This run uses the ASAP7 PDK with modified .lib files. The gates' delay, capacitance and power values were changed, so the results differ from those of the original ASAP7. The other PDK files (.lef, .gds, wire RC) are unchanged.

**config.mk**
```make
export PLATFORM = asap7
export DESIGN_NAME = universal_shift_reg_flat
export DESIGN_NICKNAME = d
export VERILOG_FILES = /design/src/rtl/usr_pkg.sv /design/src/rtl/usr_if.sv /design/src/rtl/usr_step.sv /design/src/rtl/universal_shift_reg.sv /design/src/flat_wrapper.sv
export SDC_FILE = /design/constraint.sdc
export NUM_CORES = 1
export LEC_CHECK = 0
export ABC_AREA = 1
export BC_NLDM_LIB_FILES = /design/modified/asap7sc7p5t_AO_RVT_FF_nldm_211120.lib /design/modified/asap7sc7p5t_INVBUF_RVT_FF_nldm_220122.lib /design/modified/asap7sc7p5t_OA_RVT_FF_nldm_211120.lib /design/modified/asap7sc7p5t_SIMPLE_RVT_FF_nldm_211120.lib /design/modified/asap7sc7p5t_SEQ_RVT_FF_nldm_220123.lib
export BUFFER_PORTS_ARGS = -buffer_cell BUFx3_ASAP7_75t_R
export CAP_MARGIN = 15
export CORE_MARGIN = 3
export CORE_UTILIZATION = 25
export CORNER = BC
export CTS_BUF_LIST = BUFx8_ASAP7_75t_R BUFx16f_ASAP7_75t_R
export CTS_CLUSTER_SIZE = 8
export DETAILED_ROUTE_END_ITERATION = 8
export GPL_TIMING_DRIVEN = 1
export SLEW_MARGIN = 25
export SYNTH_ARGS = -nofsm -noshare
export SYNTH_HDL_FRONTEND = slang
export SYNTH_SLANG_ARGS = --single-unit
```
**constraint.sdc**
```tcl
# times in ps, capacitances in fF
create_clock -name clk -period 280 [get_ports clk]
set_input_delay 56 -clock clk [delete_from_list [all_inputs] [get_ports clk]]
set_output_delay 56 -clock clk [all_outputs]
set_load 0.5 [all_outputs]
```
**src/rtl/usr_pkg.sv**
```systemverilog
// Shared types for the universal shift register: operation codes and FSM states.
package usr_pkg;

  typedef enum logic [1:0] {
    SHL = 2'd0,
    SHR = 2'd1,
    ROL = 2'd2,
    ROR = 2'd3
  } op_e;

  typedef enum logic [1:0] {
    IDLE  = 2'd0,
    SHIFT = 2'd1,
    DONE  = 2'd2
  } state_e;

endpackage

```
**src/rtl/usr_if.sv**
```systemverilog
// Control/data bundle of the universal shift register.
// master drives requests and data; slave returns contents and status.
interface usr_if #(
  parameter int WIDTH = 8,
  parameter int CNT_W = $clog2(WIDTH + 1)
);
  import usr_pkg::*;

  logic             load;
  logic [WIDTH-1:0] d_par;
  logic             start;
  op_e              op;
  logic [CNT_W-1:0] amount;
  logic             sin;
  logic [WIDTH-1:0] q;
  logic [WIDTH-1:0] qbar;
  logic             sout;
  logic             busy;
  logic             done;

  modport master (
    output load, d_par, start, op, amount, sin,
    input  q, qbar, sout, busy, done
  );

  modport slave (
    input  load, d_par, start, op, amount, sin,
    output q, qbar, sout, busy, done
  );

endinterface

```
**src/rtl/usr_step.sv**
```systemverilog
// One-step shifter/rotator, purely combinational (zero latency).
// There is no handshake: the next value and the out-bit follow the inputs directly.
module usr_step
  import usr_pkg::*;
#(
  parameter int WIDTH = 8
) (
  input  logic [WIDTH-1:0] q,
  input  op_e              op,
  input  logic             sin,
  output logic [WIDTH-1:0] q_nxt,
  output logic             out_bit
);

  always_comb begin
    q_nxt   = q;
    out_bit = 1'b0;
    case (op)
      SHL: begin
        q_nxt   = {q[WIDTH-2:0], sin};
        out_bit = q[WIDTH-1];
      end
      SHR: begin
        q_nxt   = {sin, q[WIDTH-1:1]};
        out_bit = q[0];
      end
      ROL: begin
        q_nxt   = {q[WIDTH-2:0], q[WIDTH-1]};
        out_bit = q[WIDTH-1];
      end
      ROR: begin
        q_nxt   = {q[0], q[WIDTH-1:1]};
        out_bit = q[0];
      end
      default: begin
        q_nxt   = q;
        out_bit = 1'b0;
      end
    endcase
  end

endmodule

```
**src/rtl/universal_shift_reg.sv**
```systemverilog
// WIDTH-bit register: a parallel load takes 1 edge; a shift of N steps is busy for N+1 edges, then done pulses for 1 cycle.
// While busy, new load and start requests are dropped without being queued.
module universal_shift_reg
  import usr_pkg::*;
#(
  parameter int WIDTH = 8,
  parameter int CNT_W = $clog2(WIDTH + 1)
) (
  input logic  clk,
  input logic  reset,
  usr_if.slave bus
);

  localparam logic [CNT_W-1:0] WMAX = CNT_W'(WIDTH);

  state_e           state;
  op_e              op_r;
  logic [CNT_W-1:0] cnt;
  logic [WIDTH-1:0] q_r;
  logic             sout_r;
  logic             busy_r;
  logic             done_r;
  logic [WIDTH-1:0] q_nxt;
  logic             out_bit;

  usr_step #(.WIDTH(WIDTH)) u_step (
    .q       (q_r),
    .op      (op_r),
    .sin     (bus.sin),
    .q_nxt   (q_nxt),
    .out_bit (out_bit)
  );

  always_ff @(posedge clk or negedge reset) begin
    if (!reset) begin
      state  <= IDLE;
      op_r   <= SHL;
      cnt    <= '0;
      q_r    <= '0;
      sout_r <= 1'b0;
      busy_r <= 1'b0;
      done_r <= 1'b0;
    end else begin
      case (state)
        IDLE: begin
          done_r <= 1'b0;
          if (bus.load) begin
            q_r <= bus.d_par;
          end else if (bus.start) begin
            op_r   <= bus.op;
            busy_r <= 1'b1;
            // Amounts beyond the width are clamped to a full-width pass.
            cnt    <= (bus.amount > WMAX) ? WMAX : bus.amount;
            if (bus.amount == '0) begin
              state  <= DONE;
              done_r <= 1'b1;
            end else begin
              state <= SHIFT;
            end
          end
        end
        SHIFT: begin
          q_r    <= q_nxt;
          sout_r <= out_bit;
          cnt    <= cnt - 1'b1;
          if (cnt == CNT_W'(1)) begin
            state  <= DONE;
            done_r <= 1'b1;
          end
        end
        DONE: begin
          state  <= IDLE;
          busy_r <= 1'b0;
          done_r <= 1'b0;
        end
        default: begin
          state  <= IDLE;
          busy_r <= 1'b0;
          done_r <= 1'b0;
        end
      endcase
    end
  end

  assign bus.q    = q_r;
  assign bus.qbar = ~q_r;
  assign bus.sout = sout_r;
  assign bus.busy = busy_r;
  assign bus.done = done_r;

endmodule

```
**src/flat_wrapper.sv**
```systemverilog
// flat-port wrapper written by rule: the top's interface ports become plain ports
module universal_shift_reg_flat import usr_pkg::*;
#(
  parameter int WIDTH = 8,
  parameter int CNT_W = $clog2(WIDTH + 1)
)
  (clk, reset, bus_load, bus_d_par, bus_start, bus_op, bus_amount, bus_sin, bus_q, bus_qbar, bus_sout, bus_busy, bus_done);
  usr_if #(.WIDTH(WIDTH), .CNT_W(CNT_W)) bus_i ();
  input logic clk;
  input logic reset;
  input wire logic [$bits(bus_i.load)-1:0] bus_load;
  input wire logic [$bits(bus_i.d_par)-1:0] bus_d_par;
  input wire logic [$bits(bus_i.start)-1:0] bus_start;
  input wire logic [$bits(bus_i.op)-1:0] bus_op;
  input wire logic [$bits(bus_i.amount)-1:0] bus_amount;
  input wire logic [$bits(bus_i.sin)-1:0] bus_sin;
  output wire logic [$bits(bus_i.q)-1:0] bus_q;
  output wire logic [$bits(bus_i.qbar)-1:0] bus_qbar;
  output wire logic [$bits(bus_i.sout)-1:0] bus_sout;
  output wire logic [$bits(bus_i.busy)-1:0] bus_busy;
  output wire logic [$bits(bus_i.done)-1:0] bus_done;
  assign bus_i.load = bus_load;
  assign bus_i.d_par = bus_d_par;
  assign bus_i.start = bus_start;
  assign bus_i.op = bus_op;
  assign bus_i.amount = bus_amount;
  assign bus_i.sin = bus_sin;
  assign bus_q = bus_i.q;
  assign bus_qbar = bus_i.qbar;
  assign bus_sout = bus_i.sout;
  assign bus_busy = bus_i.busy;
  assign bus_done = bus_i.done;
  universal_shift_reg #(.WIDTH(WIDTH), .CNT_W(CNT_W)) u_core (.clk(clk), .reset(reset), .bus(bus_i));
endmodule
```
**asap7_excerpts/config.mk**
```make
# From asap7/config.mk (excerpt)
# A value set with ?= is a default, which the design's own settings replace.
export DONT_USE_CELLS          = *x1p*_ASAP7* *xp*_ASAP7*
export DONT_USE_CELLS          += SDF* ICG*
export PLACE_DENSITY ?= 0.60
export MIN_ROUTING_LAYER       ?= M2
export MIN_CLK_ROUTING_LAYER   ?= M4
export MAX_ROUTING_LAYER       ?= M7
```
**asap7_excerpts/tech.lef**
```lef
# From asap7/lef/asap7_tech_1x_201209.lef (excerpt)
LAYER M1
  TYPE ROUTING ;
  DIRECTION VERTICAL ;
  PITCH 0.036 ;
  WIDTH 0.018 ;
END M1
LAYER M2
  TYPE ROUTING ;
  DIRECTION HORIZONTAL ;
  WIDTH 0.018 ;
  PITCH 0.045 0.036 ;
END M2
LAYER M3
  TYPE ROUTING ;
  DIRECTION VERTICAL ;
  PITCH 0.036 ;
  WIDTH 0.018 ;
END M3
LAYER M4
  TYPE ROUTING ;
  DIRECTION HORIZONTAL ;
  PITCH 0.048 ;
  WIDTH 0.024 ;
END M4
LAYER M5
  TYPE ROUTING ;
  DIRECTION VERTICAL ;
  PITCH 0.048 ;
  WIDTH 0.024 ;
END M5
LAYER M6
  TYPE ROUTING ;
  DIRECTION HORIZONTAL ;
  PITCH 0.064 ;
  WIDTH 0.032 ;
END M6
LAYER M7
  TYPE ROUTING ;
  DIRECTION VERTICAL ;
  PITCH 0.064 ;
  WIDTH 0.032 ;
  TYPE ROUTING ;
  DIRECTION VERTICAL ;
END M7
# From asap7/lef/asap7sc7p5t_28_R_1x_220121a.lef (excerpt)
SITE asap7sc7p5t
  CLASS CORE ;
  SIZE 0.054 BY 0.270 ;
END asap7sc7p5t
```
**asap7_excerpts/setRC.tcl**
```tcl
# From asap7/setRC.tcl (excerpt)
# Resistance in kohm and capacitance in fF, per um of wire. Final timing uses extracted values instead.
set_layer_rc -layer M2 -resistance 4.62311E-02 -capacitance 1.84542E-01
set_layer_rc -layer M3 -resistance 3.63251E-02 -capacitance 1.53955E-01
set_layer_rc -layer M4 -resistance 2.03083E-02 -capacitance 1.89434E-01
set_layer_rc -layer M5 -resistance 1.93005E-02 -capacitance 1.71593E-01
set_layer_rc -layer M6 -resistance 1.18619E-02 -capacitance 1.76146E-01
set_layer_rc -layer M7 -resistance 1.25311E-02 -capacitance 1.47030E-01
set_wire_rc -signal -resistance 3.23151E-02 -capacitance 1.73323E-01
set_wire_rc -clock -resistance 5.13971E-02 -capacitance 1.44549E-01
```
**asap7_excerpts/modified/cells.lib**
```liberty
/* Modified .lib (not the original ASAP7 values) */
/* Excerpt of the modified library that the flow read. It holds, for a selection of cell families,
   the type with the most instances after synthesis. Some cells of the worst setup path after layout
   are included. Some of that path's arcs have their delay table, with only the index points near
   the path's slews and loads. The other tables are samples, cut to their first index points. All
   files have the units and conditions of the first. Other cells, attributes and tables are omitted.
   */
/* /design/modified/asap7sc7p5t_AO_RVT_FF_nldm_211120.lib (modified) */
library (asap7sc7p5t_AO_RVT_FF_nldm_211120) {
  delay_model : table_lookup;
  capacitive_load_unit (1,ff);
  leakage_power_unit : "1pW";
  time_unit : "1ps";
  voltage_unit : "1V";
  input_threshold_pct_fall : 50;
  input_threshold_pct_rise : 50;
  nom_voltage : 0.77;
  output_threshold_pct_fall : 50;
  output_threshold_pct_rise : 50;
  slew_lower_threshold_pct_fall : 10;
  slew_lower_threshold_pct_rise : 10;
  slew_upper_threshold_pct_fall : 90;
  slew_upper_threshold_pct_rise : 90;
  lu_table_template (delay_template_7x7_x1) {
    variable_1 : input_net_transition;
    variable_2 : total_output_net_capacitance;
  }
  power_lut_template (power_template_7x7_x1) {
    variable_1 : input_transition_time;
    variable_2 : total_output_net_capacitance;
  }
  cell (AO21x1_ASAP7_75t_R) {
    area : 0.08748;
    leakage_power () {
      value : 54.13;
    }
    pin (Y) {
      direction : output;
      function : "(A1 * A2) + (B)";
      timing () {
        related_pin : "A1";
        timing_sense : positive_unate;
        timing_type : combinational;
        cell_rise (delay_template_7x7_x1) {
          index_1 ("5, 10");
          index_2 ("0.72, 1.44, 2.88");
          values ( \
            "8.12163, 9.6199, 12.3035", \
            "8.69992, 10.2006, 12.8807" \
          );
        }
      }
      internal_power () {
        related_pin : "B";
        when : "(!A1 * !A2)";
        rise_power (power_template_7x7_x1) {
          index_1 ("5, 10, 20");
          index_2 ("0.72, 1.44");
          values ( \
            "0.0722465, 0.0756453", \
            "0.0687776, 0.0715743", \
            "0.0667464, 0.0692816" \
          );
        }
      }
    }
    pin (A1) {
      direction : input;
      capacitance : 0.539407;
    }
    pin (A2) {
      direction : input;
      capacitance : 0.551731;
    }
    pin (B) {
      direction : input;
      capacitance : 0.551983;
    }
  }
}
/* /design/modified/asap7sc7p5t_INVBUF_RVT_FF_nldm_220122.lib (modified) */
library (asap7sc7p5t_INVBUF_RVT_FF_nldm_211120) {
  lu_table_template (delay_template_7x7_x1) {
    variable_1 : input_net_transition;
    variable_2 : total_output_net_capacitance;
  }
  cell (BUFx3_ASAP7_75t_R) {
    area : 0.08748;
    pin (Y) {
      direction : output;
      function : "A";
      timing () {
        related_pin : "A";
        timing_sense : positive_unate;
        timing_type : combinational;
        cell_rise (delay_template_7x7_x1) {
          index_1 ("20, 40");
          index_2 ("1.44, 2.88");
          values ( \
            "14.7177, 16.2704", \
            "18.0392, 19.6495" \
          );
        }
      }
    }
    pin (A) {
      direction : input;
      capacitance : 0.631097;
    }
  }
  cell (BUFx6f_ASAP7_75t_R) {
    area : 0.1458;
    leakage_power () {
      value : 203.525;
    }
    pin (Y) {
      direction : output;
      function : "A";
    }
    pin (A) {
      direction : input;
      capacitance : 1.21318;
    }
  }
  cell (INVx1_ASAP7_75t_R) {
    area : 0.04374;
    leakage_power () {
      value : 21.5267;
    }
    pin (Y) {
      direction : output;
      function : "!A";
      timing () {
        related_pin : "A";
        timing_sense : negative_unate;
        timing_type : combinational;
        cell_rise (delay_template_7x7_x1) {
          index_1 ("20, 40");
          index_2 ("0.72, 1.44, 2.88, 5.76");
          values ( \
            "9.7287, 12.9412, 18.0032, 26.5192", \
            "12.9725, 17.2325, 24.0136, 34.2816" \
          );
        }
      }
    }
    pin (A) {
      direction : input;
      capacitance : 0.512787;
    }
  }
}
/* /design/modified/asap7sc7p5t_OA_RVT_FF_nldm_211120.lib (modified) */
library (asap7sc7p5t_OA_RVT_FF_nldm_211120) {
  lu_table_template (delay_template_7x7_x1) {
    variable_1 : input_net_transition;
    variable_2 : total_output_net_capacitance;
  }
  cell (OAI21x1_ASAP7_75t_R) {
    area : 0.11664;
    leakage_power () {
      value : 51.2818;
    }
    pin (Y) {
      direction : output;
      function : "(!A1 * !A2) + (!B)";
      timing () {
        related_pin : "A1";
        timing_sense : negative_unate;
        timing_type : combinational;
        cell_rise (delay_template_7x7_x1) {
          index_1 ("5, 10, 20");
          index_2 ("0.72, 1.44, 2.88");
          values ( \
            "7.54786, 9.44464, 13.1145", \
            "9.03822, 10.9052, 14.5864", \
            "11.5255, 13.8348, 17.7779" \
          );
        }
      }
    }
    pin (A1) {
      direction : input;
      capacitance : 1.01615;
    }
    pin (A2) {
      direction : input;
      capacitance : 0.884714;
    }
    pin (B) {
      direction : input;
      capacitance : 1.13069;
    }
  }
}
/* /design/modified/asap7sc7p5t_SIMPLE_RVT_FF_nldm_211120.lib (modified) */
library (asap7sc7p5t_SIMPLE_RVT_FF_nldm_250407) {
  lu_table_template (delay_template_7x7) {
    variable_1 : input_net_transition;
    variable_2 : total_output_net_capacitance;
  }
  power_lut_template (power_template_7x7) {
    variable_1 : input_transition_time;
    variable_2 : total_output_net_capacitance;
  }
  cell (AND3x1_ASAP7_75t_R) {
    area : 0.08748;
    cell_leakage_power : 50.2962;
    leakage_power () {
      value : 50.2962;
    }
    pin (Y) {
      direction : output;
      function : "(A * B * C)";
      timing () {
        related_pin : "A";
        timing_sense : positive_unate;
        timing_type : combinational;
        cell_rise (delay_template_7x7) {
          index_1 ("5, 10, 20");
          index_2 ("0.72, 1.44");
          values ( \
            "11.0637, 12.8619", \
            "11.9458, 13.7339", \
            "13.6942, 15.4917" \
          );
        }
      }
    }
    pin (A) {
      direction : input;
      capacitance : 0.542257;
    }
    pin (B) {
      direction : input;
      capacitance : 0.508331;
    }
    pin (C) {
      direction : input;
      capacitance : 0.535696;
    }
  }
  cell (NAND2x1_ASAP7_75t_R) {
    area : 0.08748;
    cell_leakage_power : 29.9393;
    leakage_power () {
      value : 29.9393;
    }
    pin (Y) {
      direction : output;
      function : "(!A) + (!B)";
      timing () {
        related_pin : "A";
        timing_sense : negative_unate;
        timing_type : combinational;
        cell_rise (delay_template_7x7) {
          index_1 ("5, 10, 20");
          index_2 ("0.72, 1.44");
          values ( \
            "5.89375, 7.41547", \
            "7.13942, 8.67023", \
            "9.34367, 11.1651" \
          );
        }
      }
      internal_power () {
        related_pin : "B";
        rise_power (power_template_7x7) {
          index_1 ("5, 10, 20");
          index_2 ("0.72, 1.44, 2.88");
          values ( \
            "0.269352, 0.294488, 0.317488", \
            "0.245665, 0.267473, 0.29284", \
            "0.237291, 0.250337, 0.267841" \
          );
        }
      }
    }
    pin (A) {
      direction : input;
      capacitance : 0.971082;
    }
    pin (B) {
      direction : input;
      capacitance : 0.972495;
    }
  }
  cell (NOR2x1_ASAP7_75t_R) {
    area : 0.08748;
    cell_leakage_power : 23.3952;
    leakage_power () {
      value : 23.3952;
    }
    pin (Y) {
      direction : output;
      function : "(!A * !B)";
      timing () {
        related_pin : "A";
        timing_sense : negative_unate;
        timing_type : combinational;
        cell_rise (delay_template_7x7) {
          index_1 ("5, 10, 20");
          index_2 ("0.72, 1.44, 2.88");
          values ( \
            "7.00172, 8.95111, 12.7639", \
            "8.25938, 10.271, 14.1028", \
            "9.87965, 12.278, 16.5358" \
          );
        }
      }
    }
    pin (A) {
      direction : input;
      capacitance : 0.860658;
    }
    pin (B) {
      direction : input;
      capacitance : 0.87231;
    }
  }
  cell (OR4x1_ASAP7_75t_R) {
    area : 0.10206;
    cell_leakage_power : 26.6331;
    leakage_power () {
      value : 26.6331;
    }
    pin (Y) {
      direction : output;
      function : "(A) + (B) + (C) + (D)";
      timing () {
        related_pin : "A";
        timing_sense : positive_unate;
        timing_type : combinational;
        cell_rise (delay_template_7x7) {
          index_1 ("5, 10");
          index_2 ("0.72, 1.44");
          values ( \
            "7.04837, 8.50367", \
            "8.05546, 9.51251" \
          );
        }
      }
    }
    pin (A) {
      direction : input;
      capacitance : 0.47299;
    }
    pin (B) {
      direction : input;
      capacitance : 0.441824;
    }
    pin (C) {
      direction : input;
      capacitance : 0.44088;
    }
    pin (D) {
      direction : input;
      capacitance : 0.453919;
    }
  }
  cell (TIEHIx1_ASAP7_75t_R) {
    area : 0.04374;
    cell_leakage_power : 0.397829;
    leakage_power () {
      value : 0.397829;
    }
    pin (H) {
      direction : output;
      function : "1";
    }
  }
  cell (XNOR2x2_ASAP7_75t_R) {
    area : 0.16038;
    cell_leakage_power : 101.881;
    leakage_power () {
      value : 101.881;
    }
    pin (Y) {
      direction : output;
      function : "(A * B) + (!A * !B)";
      timing () {
        related_pin : "A";
        timing_sense : non_unate;
        timing_type : combinational;
        cell_rise (delay_template_7x7) {
          index_1 ("5, 10, 20");
          index_2 ("1.44, 2.88");
          values ( \
            "14.7221, 16.3319", \
            "15.5424, 17.1561", \
            "16.9782, 18.5898" \
          );
        }
      }
    }
    pin (A) {
      direction : input;
      capacitance : 0.757568;
    }
    pin (B) {
      direction : input;
      capacitance : 0.710038;
    }
  }
}
/* /design/modified/asap7sc7p5t_SEQ_RVT_FF_nldm_220123.lib (modified) */
library (asap7sc7p5t_SEQ_RVT_FF_nldm_220123) {
  lu_table_template (delay_template_7x7) {
    variable_1 : input_net_transition;
    variable_2 : total_output_net_capacitance;
  }
  power_lut_template (passive_power_template_7x1) {
    variable_1 : input_transition_time;
  }
  cell (DFFASRHQNx1_ASAP7_75t_R) {
    area : 0.37908;
    leakage_power () {
      value : 78.1751;
    }
    pin (QN) {
      direction : output;
      function : "IQN";
      timing () {
        related_pin : "CLK";
        timing_sense : non_unate;
        timing_type : rising_edge;
        cell_fall (delay_template_7x7) {
          index_1 ("5, 10");
          index_2 ("2.88, 5.76");
          values ( \
            "40.2107, 48.4953", \
            "41.5333, 49.8154" \
          );
        }
      }
    }
    pin (CLK) {
      direction : input;
      capacitance : 0.347175;
      internal_power () {
        when : "(!D * !RESETN * !SETN * !QN)";
        rise_power (passive_power_template_7x1) {
          index_1 ("5, 10, 20");
          values ( \
            "0.34119, 0.336253, 0.331471" \
          );
        }
      }
    }
    pin (D) {
      direction : input;
      capacitance : 0.430166;
    }
    pin (RESETN) {
      direction : input;
      capacitance : 0.554007;
    }
    pin (SETN) {
      direction : input;
      capacitance : 0.803477;
    }
    ff (IQN,IQNN) {
      clear : "!SETN";
      clocked_on : "CLK";
      next_state : "!D";
      preset : "!RESETN";
    }
  }
}
```
Results with the modified .lib:
=== The excerpt's cells in the synthesized netlist ===
{| class="wikitable"
|+ Instances and area
! cell type !! number !! total area (um^2)
|-
| NAND2x1 || 27 || 2.362
|-
| INVx1 || 27 || 1.181
|-
| DFFASRHQNx1 || 19 || 7.203
|-
| AO21x1 || 18 || 1.575
|-
| NOR2x1 || 16 || 1.400
|-
| OAI21x1 || 5 || 0.583
|-
| BUFx6f || 4 || 0.583
|-
| AND3x1 || 4 || 0.350
|-
| XNOR2x2 || 1 || 0.160
|-
| OR4x1 || 1 || 0.102
|-
| TIEHIx1 || 1 || 0.044
|-
| other types (12) || 34 || 3.893
|-
| all cells || 157 || 19.435
|}

=== Worst setup path after layout, arc by arc ===
Loads are pin plus wire capacitance. Wire resistance can move a delay away from a plain table lookup.

* Kind: flip-flop to output port
* Clock arrival at the launching flip-flop: 30.5 ps

{| class="wikitable"
|+ Arcs
! cell type !! pins !! edges !! input wire delay (ps) !! slew at the input (ps) !! fanout !! load capacitance (fF) !! arc delay (ps) !! output arrival (ps)
|-
| DFFASRHQNx1 || CLK -> QN || rise -> fall || 0.0 || 9.8 || 4 || 3.65 || 43.5 || 74.0
|-
| INVx1 || A -> Y || fall -> rise || 0.2 || 27.2 || 2 || 2.08 || 17.0 || 91.2
|-
| BUFx3 || A -> Y || rise -> rise || 0.1 || 21.6 || 1 || 0.79 || 14.3 || 105.6
|}

* Arrival time: 105.7 ps
* Required time: 224.0 ps
* Setup slack: 118.3 ps

Results with the modified .lib:
==> impl_metrics.json <==
{
  "status": "finished, final reports clean",
  "reg2reg_depth": 5,
  "r2r-start": "u_core.op_r[0]",
  "clockRootBuffer": "BUFx8",
  "grt_overflow": 0,
  "cts_hold_buffers": 0,
  "drive_above_1_share_pct": 26.07,
  "chipHeight_um": 14.82,
  "rrSetupSlack_ps": 134,
  "grt_setup_unrepaired": "no",
  "syn_area_per_cell_um2": 0.1238,
  "n_fill_cell": 394,
  "layout.nets": 231,
  "rows": 31,
  "fin_worst_skew_ps": 1.048,
  "synth_async_sr_flop_share_pct": 100.0,
  "critPathKind": "reg -> out",
  "hp-class": "in -> async",
  "p_leak_uw": 0.007061,
  "dpl.hpwl_um": 395.1,
  "setup-tns-final_ps": 0,
  "path_max_fanout": 4,
  "synth_flop_cell": "DFFASRHQNx1",
  "synth_warnings": 1,
  "clk_latency_ps": 31,
  "cts-buffers-inserted": 3,
  "cts_buffer_depth": 2,
  "areaGrowthSynthToFinish_pct": 29.63,
  "hold_viol": 0,
  "dr.pass1.iters": 2,
  "die_w_um": 14.82,
  "power.density_mw_per_mm2": 27460,
  "place_congestion": 0.5042,
  "grt_max_degree": 20,
  "portBuffers": 37,
  "slew_viol_final": 0,
  "initial_core_util_pct": 26.54,
  "path_clk_slew_ps": 10,
  "grt_pass1_wl_um": 713,
  "setup_violations": 0,
  "endpoint_kind": "primary output",
  "synth_cells": 157,
  "timing.critical_path.arrival_ps": 106,
  "slew_headroom_pct": 78.90,
  "die_area_um2": 219.5,
  "min_period_over_period_pct": 57.75,
  "worst_pin_slew_ps": 67.51,
  "antennaDiodeCount": 0,
  "fmax_mhz": 6185,
  "clkSinkCount": 19,
  "route.antenna.remaining_nets": 0,
  "dr_total_vias": 1422,
  "cts_setup_buffers": 0,
  "ctsHtreeMaxLevel": 1,
  "cts_resized": 0,
  "drc": 0,
  "grt_pass1_vias": 1405,
  "ios": 38,
  "first_iter_violations": 30,
  "wl_per_cell_um": 1.725,
  "fin_util_pct": 34.41,
  "design.core.area_um2": 73.22,
  "totalWireLength_um": 471,
  "rr_endpoint": "u_core.bus.q[0]",
  "cp-start-kind": "flop",
  "finalCriticalPeriod_ps": 161.7,
  "post_synth_num_cell_types": 23,
  "yosysSeqAreaShare_pct": 37.06,
  "drv_cap": 0,
  "track_usage_pct": 2.620,
  "synth-seq-cells": 19,
  "viasPerCell": 5.209,
  "tritoncts": "done",
  "syn-cell-area_um2": 19.44,
  "vdd_drop_max_mv": 6.454,
  "crit_required_ps": 224
}
## worst max path at each step
stage | from | end | slack (ps) | depth (start not counted)
after floorplan | bus_load | u_core.cnt[3] | 152 | 6
after global placement | bus_load | u_core.cnt[3] | 137 | 7
after detailed placement | bus_load | u_core.cnt[3] | 134 | 7
after CTS | u_core.bus.q[0] | bus_q[0] | 117 | 2
after global routing | u_core.bus.q[0] | bus_q[0] | 114 | 2
final | u_core.bus.q[0] | bus_q[0] | 118 | 2
## stage by stage
| step | hold WS (ps) | cells | power [uW] | area (um^2) | setup slack, ps |
|---|---|---|---|---|---|
| global route | 25.68 | 273 | 733.2 | 25.19 | 113.8 |
| floorplan | 28.93 | 175 | 536.2 | 20.22 | 151.8 |
| detailed placement | 30.51 | 269 | 633.8 | 24.61 | 134.4 |
| finish | 25.82 | 273 | 691.7 | 25.19 | 118.3 |
| global placement | 30.51 | 269 | 630.5 | 24.61 | 136.8 |
| CTS | 26.09 | 273 | 705.3 | 25.19 | 117.3 |
## per-layer routing
layer,routed length [um],GRT usage (%),up-vias
M1,-,-,575
M2,180,5.625,765
M3,189,4.351,69
M4,70,1.948,13
M5,31,1.054,0
M6,0,0,0
M7,0,0,-
## Yosys cell counts (2+ instances only)
master | n | share of area (%)
AND2x2 | 2 | 0.90
AND3x1 | 4 | 1.8
AO21x1 | 18 | 8.1
AOI21x1 | 17 | 10
BUFx6f | 4 | 3.0
DFFASRHQNx1 | 19 | 37
INVx1 | 27 | 6.1
NAND2x1 | 27 | 12
NOR2x1 | 16 | 7.2
NOR2x2 | 2 | 1.5
NOR3x1 | 2 | 1.7
OA21x2 | 4 | 2.1
OAI21x1 | 5 | 3.0
## worst max-delay path, cell delays in order, from the launching register on
cell	delay, ps
DFFASRHQNx1	44
INVx1	17
BUFx3	14
## layout by cell type, fill, tap and decap left out
cell          n
AND2x2        2
AND3x1        4
AO21x1       18
AOI21x1      17
BUFx3        37
BUFx8         3
DFFASRHQNx1  19
INVx1        27
INVx2         2
INVx3         1
INVx4         1
INVx5         1
NAND2x1      27
NAND3x1       1
NOR2x1       16
NOR2x2        2
NOR3x1        2
OA21x2        4
OAI21x1       5
OR4x1         1
TIEHIx1      19
XNOR2x2       1
XOR2x2        1
## cell families after synthesis
logic type / after synthesis / synth area share (%)
and+or+nand+nor: 55 / 26.56
AOI/OAI and AO/OA: 44 / 23.41
buffers and inverters: 36 / 11.10
DFF: 19 / 37.06
xor gates and xnor gates: 2 / 1.650
other: 1 / 0.2251
## flip-flops by register name (all words and copies together), names as in the netlist
register / flops
u_core.cnt: 4
u_core.bus.sout: 1
u_core.op_r: 2
u_core.bus.done: 1
u_core.bus.q: 8
u_core.bus.busy: 1
u_core.state: 2
## report_power, final
| group | switching [uW] | total (uW) | internal (uW) |
|---|---|---|---|
| combinational | 213 | 377 | 164 |
| sequential | 60.5 | 245 | 185 |
| clock | 29.7 | 70.0 | 40.3 |
## cell type report
cell class | instances | area, um^2 | area share, %
Clock inverter | 1 | 0.05832 | 0.2315
Tap cell | 62 | 1.808 | 7.176
Tie cell | 19 | 0.8311 | 3.299
Clock buffer | 3 | 0.5249 | 2.083
Sequential cell | 19 | 7.203 | 28.59
Multi-Input combinational cell | 101 | 10.03 | 39.81
Inverter | 31 | 1.502 | 5.961
Timing Repair Buffer | 37 | 3.237 | 12.85
Note: power is estimated with default switching activity, not from simulation.
